**src/rtl/cpu_pkg.sv**
```systemverilog
// Shared CPU constants and ALU op encodings used across the datapath slice.
package cpu_pkg;

    localparam int DATA_W  = 32;
    localparam int REG_AW  = 5;
    localparam int CTRL_W  = 4;
    localparam int SHAMT_W = 5;

    typedef enum logic [CTRL_W-1:0] {
        ALU_AND   = 4'b0000,
        ALU_OR    = 4'b0001,
        ALU_ADD   = 4'b0010,
        ALU_XOR   = 4'b0011,
        ALU_ORI   = 4'b0100,
        ALU_ADDIU = 4'b0101,
        ALU_SUB   = 4'b0110,
        ALU_ADDI  = 4'b0111,
        ALU_SLL   = 4'b1000,
        ALU_SLT   = 4'b1001,
        ALU_LUI   = 4'b1111
    } alu_op_e;

endpackage

```
**src/rtl/ex_operand_stage_if.sv**
```systemverilog
// ID -> EX instruction bundle plus the flush/stall handshake between ID and the operand stage.
interface ex_operand_stage_if #(
    parameter int DATA_W = cpu_pkg::DATA_W,
    parameter int REG_AW = cpu_pkg::REG_AW,
    parameter int CTRL_W = cpu_pkg::CTRL_W
) ();

    logic              id_valid;
    logic [REG_AW-1:0] id_rs;
    logic [REG_AW-1:0] id_rt;
    logic              id_uses_rs;
    logic              id_uses_rt;
    logic [REG_AW-1:0] id_rd;
    logic [DATA_W-1:0] id_rs_val;
    logic [DATA_W-1:0] id_rt_val;
    logic [DATA_W-1:0] id_imm;
    logic              id_alu_src;
    logic [CTRL_W-1:0] id_alu_ctrl;
    logic [4:0]        id_shamt;
    logic              id_reg_write;
    logic              id_mem_read;
    logic              id_mem_write;
    logic              flush;
    logic              stall_id;

    modport master (
        output id_valid, id_rs, id_rt, id_uses_rs, id_uses_rt, id_rd,
               id_rs_val, id_rt_val, id_imm, id_alu_src, id_alu_ctrl, id_shamt,
               id_reg_write, id_mem_read, id_mem_write, flush,
        input  stall_id
    );

    modport slave (
        input  id_valid, id_rs, id_rt, id_uses_rs, id_uses_rt, id_rd,
               id_rs_val, id_rt_val, id_imm, id_alu_src, id_alu_ctrl, id_shamt,
               id_reg_write, id_mem_read, id_mem_write, flush,
        output stall_id
    );

endinterface

```
**src/rtl/fwd_unit.sv**
```systemverilog
// Per-operand forwarding select: MEM result beats WB result beats the registered value; r0 never forwards.
module fwd_unit #(
    parameter int DATA_W = cpu_pkg::DATA_W,
    parameter int REG_AW = cpu_pkg::REG_AW,
    parameter bit EN     = 1'b1
) (
    input  logic [REG_AW-1:0] idx,
    input  logic [DATA_W-1:0] reg_val,
    input  logic              mem_reg_write,
    input  logic [REG_AW-1:0] mem_rd,
    input  logic [DATA_W-1:0] mem_result,
    input  logic              wb_reg_write,
    input  logic [REG_AW-1:0] wb_rd,
    input  logic [DATA_W-1:0] wb_result,
    output logic [DATA_W-1:0] fwd_val
);

    if (EN) begin : g_fwd
        always_comb begin
            fwd_val = reg_val;
            if (idx != '0) begin
                if (mem_reg_write && (mem_rd == idx)) begin
                    fwd_val = mem_result;
                end else if (wb_reg_write && (wb_rd == idx)) begin
                    fwd_val = wb_result;
                end
            end
        end
    end else begin : g_bypass
        // Without forwarding the stage stalls instead, so the sources are deliberately ignored.
        logic unused_srcs;
        assign unused_srcs = ^{idx, mem_reg_write, mem_rd, mem_result,
                               wb_reg_write, wb_rd, wb_result};
        assign fwd_val     = reg_val;
    end

endmodule

```
**src/rtl/ex_operand_stage.sv**
```systemverilog
// ID/EX register with operand forwarding and hazard stall. Define EX_FORWARD_EN for MEM/WB
// forwarding with load-use stalls; otherwise any pending EX/MEM write to a used source stalls ID.
module ex_operand_stage
    import cpu_pkg::*;
#(
    parameter int DATA_W = cpu_pkg::DATA_W,
    parameter int REG_AW = cpu_pkg::REG_AW,
    parameter int CTRL_W = cpu_pkg::CTRL_W
) (
    input  logic              clk,
    input  logic              rst,
    ex_operand_stage_if.slave id_bus,
    input  logic              mem_reg_write,
    input  logic [REG_AW-1:0] mem_rd,
    input  logic [DATA_W-1:0] mem_result,
    input  logic              wb_reg_write,
    input  logic [REG_AW-1:0] wb_rd,
    input  logic [DATA_W-1:0] wb_result,
    output logic              ex_valid,
    output logic [DATA_W-1:0] alu_a,
    output logic [DATA_W-1:0] alu_b,
    output logic [CTRL_W-1:0] alu_ctrl,
    output logic [4:0]        alu_shamt,
    output logic [DATA_W-1:0] ex_store_data,
    output logic [REG_AW-1:0] ex_rd,
    output logic              ex_reg_write,
    output logic              ex_mem_read,
    output logic              ex_mem_write
);

    typedef struct packed {
        logic              valid;
        logic [REG_AW-1:0] rs;
        logic [REG_AW-1:0] rt;
        logic [REG_AW-1:0] rd;
        logic [DATA_W-1:0] rs_val;
        logic [DATA_W-1:0] rt_val;
        logic [DATA_W-1:0] imm;
        logic              alu_src;
        logic [CTRL_W-1:0] alu_ctrl;
        logic [4:0]        shamt;
        logic              reg_write;
        logic              mem_read;
        logic              mem_write;
    } id_ex_t;

    id_ex_t            ex_q;
    id_ex_t            id_d;
    logic              hazard;
    logic [DATA_W-1:0] fwd_rs;
    logic [DATA_W-1:0] fwd_rt;

`ifdef EX_FORWARD_EN
    localparam bit FWD_EN = 1'b1;

    // Only a load in EX cannot be forwarded in time; everything else comes from MEM/WB.
    always_comb begin
        hazard = ex_q.valid && ex_q.mem_read && (ex_q.rd != '0) && id_bus.id_valid &&
                 ((id_bus.id_uses_rs && (id_bus.id_rs == ex_q.rd)) ||
                  (id_bus.id_uses_rt && (id_bus.id_rt == ex_q.rd)));
    end
`else
    localparam bit FWD_EN = 1'b0;

    logic rs_busy;
    logic rt_busy;

    // WB writers are not checked: the register file is write-through.
    always_comb begin
        rs_busy = id_bus.id_uses_rs && (id_bus.id_rs != '0) &&
                  ((ex_q.valid && ex_q.reg_write && (id_bus.id_rs == ex_q.rd)) ||
                   (mem_reg_write && (id_bus.id_rs == mem_rd)));
        rt_busy = id_bus.id_uses_rt && (id_bus.id_rt != '0) &&
                  ((ex_q.valid && ex_q.reg_write && (id_bus.id_rt == ex_q.rd)) ||
                   (mem_reg_write && (id_bus.id_rt == mem_rd)));
        hazard  = id_bus.id_valid && (rs_busy || rt_busy);
    end
`endif

    assign id_bus.stall_id = hazard && !id_bus.flush && !rst;

    always_comb begin
        // NOTE: full default first so every path assigns id_d and no latch is inferred.
        id_d = '0;
        if (!(id_bus.flush || hazard)) begin
            id_d.valid     = id_bus.id_valid;
            id_d.rs        = id_bus.id_rs;
            id_d.rt        = id_bus.id_rt;
            id_d.rd        = id_bus.id_rd;
            id_d.rs_val    = id_bus.id_rs_val;
            id_d.rt_val    = id_bus.id_rt_val;
            id_d.imm       = id_bus.id_imm;
            id_d.alu_src   = id_bus.id_alu_src;
            id_d.alu_ctrl  = id_bus.id_alu_ctrl;
            id_d.shamt     = id_bus.id_shamt;
            id_d.reg_write = id_bus.id_reg_write && id_bus.id_valid;
            id_d.mem_read  = id_bus.id_mem_read  && id_bus.id_valid;
            id_d.mem_write = id_bus.id_mem_write && id_bus.id_valid;
        end
    end

    always_ff @(posedge clk) begin
        // NOTE: non-blocking so every flop samples pre-edge values regardless of statement order.
        if (rst) begin
            ex_q <= '0;
        end else begin
            ex_q <= id_d;
        end
    end

    fwd_unit #(.DATA_W(DATA_W), .REG_AW(REG_AW), .EN(FWD_EN)) u_fwd_rs (
        .idx           (ex_q.rs),
        .reg_val       (ex_q.rs_val),
        .mem_reg_write (mem_reg_write),
        .mem_rd        (mem_rd),
        .mem_result    (mem_result),
        .wb_reg_write  (wb_reg_write),
        .wb_rd         (wb_rd),
        .wb_result     (wb_result),
        .fwd_val       (fwd_rs)
    );

    fwd_unit #(.DATA_W(DATA_W), .REG_AW(REG_AW), .EN(FWD_EN)) u_fwd_rt (
        .idx           (ex_q.rt),
        .reg_val       (ex_q.rt_val),
        .mem_reg_write (mem_reg_write),
        .mem_rd        (mem_rd),
        .mem_result    (mem_result),
        .wb_reg_write  (wb_reg_write),
        .wb_rd         (wb_rd),
        .wb_result     (wb_result),
        .fwd_val       (fwd_rt)
    );

    assign ex_valid      = ex_q.valid;
    assign alu_a         = fwd_rs;
    assign alu_b         = ex_q.alu_src ? ex_q.imm : fwd_rt;
    assign alu_ctrl      = ex_q.alu_ctrl;
    assign alu_shamt     = ex_q.shamt;
    assign ex_store_data = fwd_rt;
    assign ex_rd         = ex_q.rd;
    assign ex_reg_write  = ex_q.reg_write;
    assign ex_mem_read   = ex_q.mem_read;
    assign ex_mem_write  = ex_q.mem_write;

endmodule

```
**src/flat_wrapper.sv**
```systemverilog
// flat-port wrapper written by rule: the top's interface ports become plain ports
module ex_operand_stage_flat import cpu_pkg::*;
#(
    parameter int DATA_W = cpu_pkg::DATA_W,
    parameter int REG_AW = cpu_pkg::REG_AW,
    parameter int CTRL_W = cpu_pkg::CTRL_W
)
  (clk, rst, mem_reg_write, mem_rd, mem_result, wb_reg_write, wb_rd, wb_result, ex_valid, alu_a, alu_b, alu_ctrl, alu_shamt, ex_store_data, ex_rd, ex_reg_write, ex_mem_read, ex_mem_write, id_bus_id_valid, id_bus_id_rs, id_bus_id_rt, id_bus_id_uses_rs, id_bus_id_uses_rt, id_bus_id_rd, id_bus_id_rs_val, id_bus_id_rt_val, id_bus_id_imm, id_bus_id_alu_src, id_bus_id_alu_ctrl, id_bus_id_shamt, id_bus_id_reg_write, id_bus_id_mem_read, id_bus_id_mem_write, id_bus_flush, id_bus_stall_id);
  ex_operand_stage_if #(.DATA_W(DATA_W), .REG_AW(REG_AW), .CTRL_W(CTRL_W)) id_bus_i ();
  input  logic clk;
  input  logic rst;
  input  logic mem_reg_write;
  input  logic [REG_AW-1:0] mem_rd;
  input  logic [DATA_W-1:0] mem_result;
  input  logic wb_reg_write;
  input  logic [REG_AW-1:0] wb_rd;
  input  logic [DATA_W-1:0] wb_result;
  output logic ex_valid;
  output logic [DATA_W-1:0] alu_a;
  output logic [DATA_W-1:0] alu_b;
  output logic [CTRL_W-1:0] alu_ctrl;
  output logic [4:0] alu_shamt;
  output logic [DATA_W-1:0] ex_store_data;
  output logic [REG_AW-1:0] ex_rd;
  output logic ex_reg_write;
  output logic ex_mem_read;
  output logic ex_mem_write;
  input wire logic [$bits(id_bus_i.id_valid)-1:0] id_bus_id_valid;
  input wire logic [$bits(id_bus_i.id_rs)-1:0] id_bus_id_rs;
  input wire logic [$bits(id_bus_i.id_rt)-1:0] id_bus_id_rt;
  input wire logic [$bits(id_bus_i.id_uses_rs)-1:0] id_bus_id_uses_rs;
  input wire logic [$bits(id_bus_i.id_uses_rt)-1:0] id_bus_id_uses_rt;
  input wire logic [$bits(id_bus_i.id_rd)-1:0] id_bus_id_rd;
  input wire logic [$bits(id_bus_i.id_rs_val)-1:0] id_bus_id_rs_val;
  input wire logic [$bits(id_bus_i.id_rt_val)-1:0] id_bus_id_rt_val;
  input wire logic [$bits(id_bus_i.id_imm)-1:0] id_bus_id_imm;
  input wire logic [$bits(id_bus_i.id_alu_src)-1:0] id_bus_id_alu_src;
  input wire logic [$bits(id_bus_i.id_alu_ctrl)-1:0] id_bus_id_alu_ctrl;
  input wire logic [$bits(id_bus_i.id_shamt)-1:0] id_bus_id_shamt;
  input wire logic [$bits(id_bus_i.id_reg_write)-1:0] id_bus_id_reg_write;
  input wire logic [$bits(id_bus_i.id_mem_read)-1:0] id_bus_id_mem_read;
  input wire logic [$bits(id_bus_i.id_mem_write)-1:0] id_bus_id_mem_write;
  input wire logic [$bits(id_bus_i.flush)-1:0] id_bus_flush;
  output wire logic [$bits(id_bus_i.stall_id)-1:0] id_bus_stall_id;
  assign id_bus_i.id_valid = id_bus_id_valid;
  assign id_bus_i.id_rs = id_bus_id_rs;
  assign id_bus_i.id_rt = id_bus_id_rt;
  assign id_bus_i.id_uses_rs = id_bus_id_uses_rs;
  assign id_bus_i.id_uses_rt = id_bus_id_uses_rt;
  assign id_bus_i.id_rd = id_bus_id_rd;
  assign id_bus_i.id_rs_val = id_bus_id_rs_val;
  assign id_bus_i.id_rt_val = id_bus_id_rt_val;
  assign id_bus_i.id_imm = id_bus_id_imm;
  assign id_bus_i.id_alu_src = id_bus_id_alu_src;
  assign id_bus_i.id_alu_ctrl = id_bus_id_alu_ctrl;
  assign id_bus_i.id_shamt = id_bus_id_shamt;
  assign id_bus_i.id_reg_write = id_bus_id_reg_write;
  assign id_bus_i.id_mem_read = id_bus_id_mem_read;
  assign id_bus_i.id_mem_write = id_bus_id_mem_write;
  assign id_bus_i.flush = id_bus_flush;
  assign id_bus_stall_id = id_bus_i.stall_id;
  ex_operand_stage #(.DATA_W(DATA_W), .REG_AW(REG_AW), .CTRL_W(CTRL_W)) u_core (.clk(clk), .rst(rst), .id_bus(id_bus_i), .mem_reg_write(mem_reg_write), .mem_rd(mem_rd), .mem_result(mem_result), .wb_reg_write(wb_reg_write), .wb_rd(wb_rd), .wb_result(wb_result), .ex_valid(ex_valid), .alu_a(alu_a), .alu_b(alu_b), .alu_ctrl(alu_ctrl), .alu_shamt(alu_shamt), .ex_store_data(ex_store_data), .ex_rd(ex_rd), .ex_reg_write(ex_reg_write), .ex_mem_read(ex_mem_read), .ex_mem_write(ex_mem_write));
endmodule
```
**config.mk**
```make
export PLATFORM = ihp-sg13g2
export DESIGN_NAME = ex_operand_stage_flat
export DESIGN_NICKNAME = d
export VERILOG_FILES = /design/src/rtl/cpu_pkg.sv /design/src/rtl/ex_operand_stage_if.sv /design/src/rtl/fwd_unit.sv /design/src/rtl/ex_operand_stage.sv /design/src/flat_wrapper.sv
export SDC_FILE = /design/constraint.sdc
export NUM_CORES = 1
export LEC_CHECK = 0
export BUFFER_PORTS_ARGS = -buffer_cell sg13g2_buf_4
export CELL_PAD_IN_SITES_DETAIL_PLACEMENT = 0
export CELL_PAD_IN_SITES_GLOBAL_PLACEMENT = 2
export CORE_UTILIZATION = 30
export CTS_CLUSTER_SIZE = 8
export DETAILED_ROUTE_END_ITERATION = 12
export GPL_TIMING_DRIVEN = 0
export PLACE_DENSITY = 0.85
export SLEW_MARGIN = 15
export SYNTH_ARGS = -nofsm -noshare
export SYNTH_HDL_FRONTEND = slang
export SYNTH_SLANG_ARGS = --single-unit
export TNS_END_PERCENT = 30
```
**constraint.sdc**
```tcl
create_clock -name clk -period 2.19 [get_ports clk]
set_input_delay 0.219 -clock clk [delete_from_list [all_inputs] [get_ports clk]]
set_output_delay 0.219 -clock clk [all_outputs]
set_load 0.05 [all_outputs]
```
==> Yosys cells after proc, flatten, opt, wreduce, memory -nomap -nowiden <==
Index checks and enable logic that the tools add are counted.
{ "totals": {"inputBits": 206, "ff_bits": 115, "word_cells": 40, "output_inout_bits": 115} }
{ "op_classes": {"n_eq_ne": 4, "n_reduce_logical": 24, "mux": 1} }
{ "ops": {"columns": ["operator", "n"], "rows": [
  ["two-way mux 32 bit", 1],
  ["equality test 5 bit", 4],
  ["logical AND 1 bit", 15],
  ["nonzero test 5 bit", 2],
  ["logical OR 1 bit", 4],
  ["zero test 1 bit", 2],
  ["OR reduction 2 bit", 1]
]} }

==> Depth between registers and ports, before layout <==
Gate-level depths: netlist (run 1).
{ "depth": {"ltp_word": 8, "mapped_depth": 7, "depth_no_buf": 5} }

==> Cells and area by module <==
Synthesis (run 1) repeated with hierarchy kept, for this count alone.
{ "hier_totals": {"hier_cells": 454, "hier_area_um2": 10207.8} }
{ "by_module_without_submodules": {"columns": ["mod", "cells_each", "seq_area_each_um2", "area_each_um2", "n_inst"], "rows": [
  ["ex_operand_stage", 390, 6123.6, 9743.3, 1],
  ["fwd_unit", 32, 0.0, 232.2, 2]
]} }

==> Least setup slack after synthesis (run 1) <==
No wires, ideal clock.
{ "synth_path": {"kind": "input -> output", "startpoint": "input mem_rd[4]", "endpoint": "output id_bus_stall_id", "t_arrival_ps": 1049, "setup_slack_ps": 922, "t_required_ps": 1971, "stages": 5, "path_cell_list": "xor2_1 nor4_1 a22oi_1 or2_1 a21oi_1"} }
{ "synth_via": {"elab_chain_cells": 8, "elab_cells_between_ends": 12, "cone_classes": "eq/ne (2); reduce/logical (10)"} }
{ "synth_rtl": {"columns": ["item", "line", "rtl"], "rows": [
  ["start: declaration", "flat_wrapper.sv:13", "input logic [REG_AW-1:0] mem_rd;"],
  ["equality test 5 bit, on equally long branches", "ex_operand_stage.sv:72, ex_operand_stage.sv:75", null],
  ["logical AND 1 bit, on equally long branches", "ex_operand_stage.sv:72, ex_operand_stage.sv:75", null],
  ["logical OR 1 bit, on equally long branches", "ex_operand_stage.sv:71, ex_operand_stage.sv:74", null],
  ["logical AND 1 bit, on equally long branches", "ex_operand_stage.sv:70, ex_operand_stage.sv:73", null],
  ["logical OR 1 bit *", "ex_operand_stage.sv:76", "hazard = id_bus.id_valid && (rs_busy || rt_busy);"],
  ["logical AND 1 bit *", "ex_operand_stage.sv:76", null],
  ["logical AND 1 bit * (2 in series)", "ex_operand_stage.sv:80", "assign id_bus.stall_id = hazard && !id_bus.flush && !rst;"],
  ["end: declaration", "flat_wrapper.sv:44", "output wire logic [$bits(id_bus_i.stall_id)-1:0] id_bus_stall_id;"]
]} }
Every way passes the cells marked *; elsewhere a longest branch is shown, timed or not.

==> Final worst setup path (run 1) <==
{ "layout_path": {"startpoint": "register u_core.ex_q, in the netlist u_core.ex_rd[2]", "endpoint": "register u_core.ex_q[74] (netlist name)"} }
{ "layout_via": {"elab_chain_cells": 8, "elab_cells_between_ends": 12, "cone_classes": "eq/ne (2); reduce/logical (10)"} }
{ "layout_rtl": {"columns": ["item", "line", "rtl"], "rows": [
  ["start: declaration", "ex_operand_stage.sv:47", "id_ex_t ex_q;"],
  ["start signal: assignment", "ex_operand_stage.sv:107", "ex_q <= id_d;"],
  ["equality test 5 bit, on equally long branches", "ex_operand_stage.sv:71, ex_operand_stage.sv:74", null],
  ["logical AND 1 bit, on equally long branches", "ex_operand_stage.sv:71, ex_operand_stage.sv:74", null],
  ["logical OR 1 bit, on equally long branches", "ex_operand_stage.sv:71, ex_operand_stage.sv:74", null],
  ["logical AND 1 bit, on equally long branches", "ex_operand_stage.sv:70, ex_operand_stage.sv:73", null],
  ["logical OR 1 bit *", "ex_operand_stage.sv:76", null],
  ["logical AND 1 bit *", "ex_operand_stage.sv:76", null],
  ["logical OR 1 bit *", "ex_operand_stage.sv:85", "if (!(id_bus.flush || hazard)) begin"],
  ["OR reduction 2 bit (no line) *", null, null]
]} }
Marked as above.
A chain may end at the register's enable or synchronous reset.

==> results.sh, run 1 <==
export IMPL_die_w_um=213
export IMPL_wl_per_cell_um=25.3
export IMPL_post_cts_setup_buffers=0
export IMPL_grt_pass1_vias=5692
export IMPL_dp_slack_ps=211
export IMPL_grt_pass1_wl_mm=41.7
export IMPL_dieArea_um2=45400
export IMPL_fmax_mhz=554
export IMPL_netlist_instances=540
export IMPL_fin_nets=1312
export IMPL_fin_cells=1117
export IMPL_drtAntennaViolNets=0
export IMPL_skew_ps=3.77
export IMPL_dr_wl_metal3_mm=12.5
export IMPL_power_share_sequential=0.441
export IMPL_avgSynthCellArea_um2=17.6
export IMPL_power_switching_mw=1.21
export IMPL_setup_violations=0
export IMPL_drc_errors=0
export IMPL_grtUsageTotal=0.0836
export IMPL_violations="max-fanout violations"
export IMPL_numPlacedInstances=943
export IMPL_vias_per_cell=4.64
export IMPL_final_common_cell="buf_4"
export IMPL_clock_latency_ps=370
export IMPL_final_cell_mix="buf_4, buf_1, dfrbpq_1, tiehi, nand2_1"
export IMPL_dr_total_vias=5185
export IMPL_cts_tree="done"
export IMPL_wl_metal4_um=531
export IMPL_routed_top_layer="Metal4"
export IMPL_drive_above_1_share=0.287
export IMPL_seq_area_frac_synth=0.592
export IMPL_wl_mm=28.3
export IMPL_internal_power_mw=5.50
export IMPL_leakagePower_nw=1000
export IMPL_path_clk_slew_ps=20
export IMPL_clkSinkCount=115
export IMPL_wl_metal2_mm=15.2
export IMPL_hp_class="in2reg"
export IMPL_grt_start_max_net_pins=17
export IMPL_final_area_um2=17700
export IMPL_critPathKind="reg2reg"
export IMPL_cts_buffer_depth=3
export IMPL_p_clk_frac=0.454
export IMPL_fin_crit_sh=0.824
export IMPL_h_tree_depth=5
export IMPL_ir_drop_uv=8300
export IMPL_final_max_slew_viol_count=0
export IMPL_utilization=0.572
export IMPL_critPathCaptureType="flip-flop"
export IMPL_area_growth_pct=85.5
export IMPL_grt_overflow_total=0
export IMPL_relSlewSlack=0.884
export IMPL_fp_dieH_um=213
export IMPL_setup_tns_ps=0
export IMPL_synth_seq_cells=115
export IMPL_rows=46
export IMPL_cts_root_buffer="buf_8"
export IMPL_period_minus_slack_ps=1810
export IMPL_antenna_found_initial=0
export IMPL_placed_area_um2=14300
export IMPL_coreArea_um2=30900
export IMPL_dp_hpwl_mm=21.5
export IMPL_worstPathArrival_ps=2040
export IMPL_numCtsBuffers=49
export IMPL_power_density_nw_per_um2=379
export IMPL_n_tap_cell=0
export IMPL_start_kind="flip-flop"
export IMPL_total_power_mw=6.70
export IMPL_rsz0062_at_grt="no"
export IMPL_place_congestion=0.544
export IMPL_finalHoldViolCount=0
export IMPL_drv_cap=0
export IMPL_syn_area_um2=9520
export IMPL_fin_ws_ps=385
export IMPL_portBuffers=250
export IMPL_ios=321
export IMPL_initial_utilization=0.308
export IMPL_critical_path_max_fanout=8
export IMPL_ys_warn_count=1
export IMPL_swShare=0.180
export IMPL_drv_fanout=1
export IMPL_cp_required_ps=2430
export IMPL_hold_ws_ps=25.0
export IMPL_combPwrFrac=0.105
export IMPL_ys_types=19
export IMPL_diodes=0
export IMPL_drt_iter0_markers=177
export IMPL_status="finished with violations"
export IMPL_dr_pass1_iters=4
export IMPL_worst_pin_slew_ps=291
-- registers in the layout (all words and copies together), names as in the netlist --
signal,cells
u_core.ex_q,97
u_core.alu_shamt,5
u_core.ex_rd,5
u_core.alu_ctrl,4
u_core.ex_mem_read,1
u_core.ex_mem_write,1
u_core.ex_reg_write,1
u_core.ex_valid,1
-- worst paths after layout --
check                                           startpoint                          to  slack (ps)  depth (start not counted)
worst min-delay path                   id_bus_id_rt_val[2]  u_core.ex_q[47]$_SDFF_PP0_          30                          3
worst min register to register  u_core.ex_rd[1]$_SDFF_PP0_  u_core.ex_valid$_SDFF_PP0_         700                          5
worst max-delay path            u_core.ex_rd[2]$_SDFF_PP0_  u_core.ex_q[74]$_SDFF_PP0_         380                          9
worst max register to register  u_core.ex_rd[2]$_SDFF_PP0_  u_core.ex_q[74]$_SDFF_PP0_         380                          9
-- kinds of logic (layout without fill, tap and decap cells) --
kind of cell	Yosys count	count (layout)	share of synthesized area
AO/OA/AOI/OAI	5	5	0.00514
XOR/XNOR	20	20	0.0305
buffers and inverters	122	585	0.0960
flip-flops	115	115	0.592
multiplexers	32	32	0.0610
other	1	115	0.000762
AND/OR/NAND/NOR	245	245	0.215
-- metal layers --
layer | vias to the layer above | global-route usage
Metal2 | 2276 | 0.206
Metal5 | - | 0
Metal4 | 0 | 0.00156
Metal3 | 73 | 0.134
Metal1 | 2836 | -
-- repair_timing --
| action | in CTS | in global routing |
|---|---|---|
| hold buffers | 109 | 3 |
| resized for setup | 0 | 0 |
| endpoints found under the hold margin | 109 | 3 |
-- critical path: stages, from the launching register on --
cell	delay (ps)
dfrbpq_1	200
xor2_1	110
nor4_1	190
a22oi_1	160
nor3_2	150
buf_2	140
buf_1	250
buf_2	170
buf_1	200
nor3_1	100
-- cell type report --
type,count,area (um2)
plain buffers,118,893
inverters,4,21.8
fillers,1648,13200
repair buffers,401,5740
multi-input cells,302,2970
flip-flops and latches,115,5630
clock inverters,13,70.8
tie cells,115,835
clock buffers,49,1500
-- cells in the mapped netlist --
cell type	number	area share
dfrbpq_1	115	0.59
nand2_1	113	0.086
nor3_1	112	0.11
buf_1	98	0.075
mux2_1	32	0.061
buf_2	20	0.019
xor2_1	18	0.027
nor4_1	7	0.0080
nor2_1	5	0.0038
inv_1	4	0.0023
a22oi_1	2	0.0023
and2_1	2	0.0019
nor3_2	2	0.0034
o21ai_1	2	0.0019
or2_1	2	0.0019
or4_1	2	0.0030
xnor2_1	2	0.0030
a21oi_1	1	0.00095
tiehi	1	0.00076
-- power by group through the flow --
stage | combinational (mW) | clock [mW] | sequential (mW)
2_1_floorplan | 0.283 | 0 | 2.98
3_3_place_gp | 0.562 | 0 | 2.98
3_5_place_dp | 0.570 | 0 | 2.98
4_1_cts | 0.703 | 3.09 | 2.96
5_1_grt | 0.752 | 3.21 | 2.96
6_report | 0.704 | 3.04 | 2.96
(Power assumes the default switching activity.)
==> run 2: changes to the inputs <==
--- a/config.mk
+++ b/config.mk
@@ -8,11 +8,11 @@
 export BUFFER_PORTS_ARGS = -buffer_cell sg13g2_buf_4
 export CELL_PAD_IN_SITES_DETAIL_PLACEMENT = 0
 export CELL_PAD_IN_SITES_GLOBAL_PLACEMENT = 2
-export CORE_UTILIZATION = 30
+export CORE_UTILIZATION = 25
 export CTS_CLUSTER_SIZE = 8
 export DETAILED_ROUTE_END_ITERATION = 12
 export GPL_TIMING_DRIVEN = 0
-export PLACE_DENSITY = 0.85
+export PLACE_DENSITY = 0.75
 export SLEW_MARGIN = 15
 export SYNTH_ARGS = -nofsm -noshare
 export SYNTH_HDL_FRONTEND = slang
==> constraint.sdc (replaced) <==
create_clock -name clk -period 1.61 [get_ports clk]
set_input_delay 0.161 -clock clk [delete_from_list [all_inputs] [get_ports clk]]
set_output_delay 0.161 -clock clk [all_outputs]
set_load 0.05 [all_outputs]
==> results.sh, run 2 (synthesis results as in run 1) <==
export IMPL_placed_area_um2=14300
export IMPL_rsz0062_at_grt="yes"
export IMPL_critPathCaptureType="primary output"
export IMPL_wl_metal4_um=456
export IMPL_drv_cap=0
export IMPL_fmax_mhz=651
export IMPL_wl_mm=29.8
export IMPL_critical_path_max_fanout=3
export IMPL_wl_metal2_mm=16.5
export IMPL_cts_buffer_depth=3
export IMPL_drt_iter0_markers=215
export IMPL_grt_pass1_wl_mm=43.3
export IMPL_period_minus_slack_ps=1540
export IMPL_drive_above_1_share=0.312
export IMPL_drtAntennaViolNets=0
export IMPL_swShare=0.181
export IMPL_diodes=0
export IMPL_grt_start_max_net_pins=17
export IMPL_place_congestion=0.524
export IMPL_path_clk_slew_ps=20
export IMPL_total_power_mw=9.14
export IMPL_hp_class="in2reg"
export IMPL_antenna_found_initial=0
export IMPL_skew_ps=4.43
export IMPL_slowest_stage="dfrbpq_2"
export IMPL_power_share_sequential=0.440
export IMPL_fp_dieH_um=230
export IMPL_setup_tns_ps=0
export IMPL_violations="max-fanout violations"
export IMPL_dp_hpwl_mm=22.5
export IMPL_leakagePower_nw=1390
export IMPL_ios=321
export IMPL_power_switching_mw=1.65
export IMPL_fin_nets=1327
export IMPL_relSlewSlack=0.876
export IMPL_final_max_slew_viol_count=0
export IMPL_worstPathArrival_ps=1370
export IMPL_critPathKind="reg2out"
export IMPL_coreArea_um2=37600
export IMPL_vias_per_cell=4.58
export IMPL_die_w_um=230
export IMPL_wl_per_cell_um=26.4
export IMPL_multi_input_area_um2=3010
export IMPL_worstPathCellList="xor2_1 -> nor4_2 -> a22oi_1 -> buf_2 -> or2_1 -> a21oi_2 -> buf_8"
export IMPL_h_tree_depth=5
export IMPL_regMostFlops="u_core.ex_q"
export IMPL_combPwrFrac=0.107
export IMPL_final_area_um2=18000
export IMPL_seqCellArea_um2=5640
export IMPL_n_tap_cell=0
export IMPL_internal_power_mw=7.49
export IMPL_dieArea_um2=53000
export IMPL_dr_total_vias=5185
export IMPL_final_cell_mix="buf_4, buf_1, dlygate4sd3_1, tiehi, nand2_1"
export IMPL_largest_reg_flops=97
export IMPL_status="finished with violations"
export IMPL_power_density_nw_per_um2=509
export IMPL_initial_utilization=0.253
export IMPL_dr_pass1_iters=5
export IMPL_fin_crit_sh=0.953
export IMPL_clkSinkCount=115
export IMPL_ir_drop_uv=9110
export IMPL_rows=51
export IMPL_drv_fanout=1
export IMPL_portBuffers=250
export IMPL_cp_required_ps=1450
export IMPL_start_kind="flip-flop"
export IMPL_grt_pass1_vias=5783
export IMPL_finalHoldViolCount=0
export IMPL_critPathMaxStageDelay_ps=200
export IMPL_fillCellCount=2215
export IMPL_area_growth_pct=88.6
export IMPL_cts_root_buffer="buf_8"
export IMPL_cts_tree="done"
export IMPL_grtUsageTotal=0.0745
export IMPL_numCtsBuffers=49
export IMPL_final_common_cell="buf_4"
export IMPL_p_clk_frac=0.453
export IMPL_clock_latency_ps=370
export IMPL_dr_wl_metal3_mm=12.9
export IMPL_worst_pin_slew_ps=311
export IMPL_drc_errors=0
export IMPL_setup_violations=0
export IMPL_grt_overflow_total=0
==> run 2: cell types whose count changed in the layout (fill, tap and decap cells not counted), sizes merged <==
| cell | previous run | this run |
|---|---|---|
| buf | 456 | 465 |
| dlygate4sd3 | 112 | 118 |
==> run 2: through the flow <==
stage / hold WS, ps / utilization / instances / setup WS (ps)
final: 186 / 0.478 / 1132 / 74.9
after global routing: 187 / 0.478 / 1132 / -38.7
after CTS: 156 / 0.476 / 1130 / -8.48
after detailed placement: 310 / 0.380 / 943 / -396
after global placement: 308 / 0.372 / 904 / -63.4
after floorplan: 245 / - / 654 / 406
==> run 2: routing by layer <==
layer	GRT usage	vias up	share of wire
Metal3	0.114	63	0.43
Metal1	-	2866	-
Metal4	0	0	0.015
Metal5	0	-	0
Metal2	0.191	2256	0.55
==> run 2: timing repair <==
action,4_1_cts,5_1_grt
hold endpoints to repair,115,0
gates cloned,0,0
pin swaps,4,7
setup buffers,7,2
hold buffers,118,0
gates resized for setup,24,14
setup endpoints to repair,97,76
==> run 2: path summary, 6_finish.rpt <==
check	startpoint	slack [ps]	depth (start not counted)	endpoint
worst max-delay path	u_core.ex_rd[2]$_SDFF_PP0_	70	7	id_bus_stall_id
worst min-delay path	id_bus_id_uses_rs	190	4	u_core.ex_valid$_SDFF_PP0_
worst max register to register	u_core.ex_rd[2]$_SDFF_PP0_	70	8	u_core.ex_mem_read$_SDFF_PP0_
worst min register to register	u_core.ex_valid$_SDFF_PP0_	790	6	u_core.ex_q[22]$_SDFF_PP0_
==> run 2: worst max-delay path: cells and delay by family, from the launching register on <==
family                    cells  cell delay [ps]
DFF                           1              200
xor gates and xnor gates      1              110
and+or+nand+nor               2              260
AOI/OAI and AO/OA             2              220
buffers and inverters         2              230
==> run 2: power groups by stage <==
stage,registers (mW),logic (mW),clock network [mW]
6_report,4.02,0.977,4.14
5_1_grt,4.03,1.04,4.39
4_1_cts,4.02,0.978,4.23
3_5_place_dp,4.05,0.782,0
3_3_place_gp,4.05,0.770,0
2_1_floorplan,4.05,0.385,0
==> run 2: cell type report <==
type                    instances  area share
tie cells                     115      0.0465
clock inverters                13     0.00394
inverters                       4     0.00121
plain buffers                 118      0.0498
repair buffers                416       0.333
flip-flops and latches        115       0.314
clock buffers                  49      0.0838
multi-input cells             302       0.168
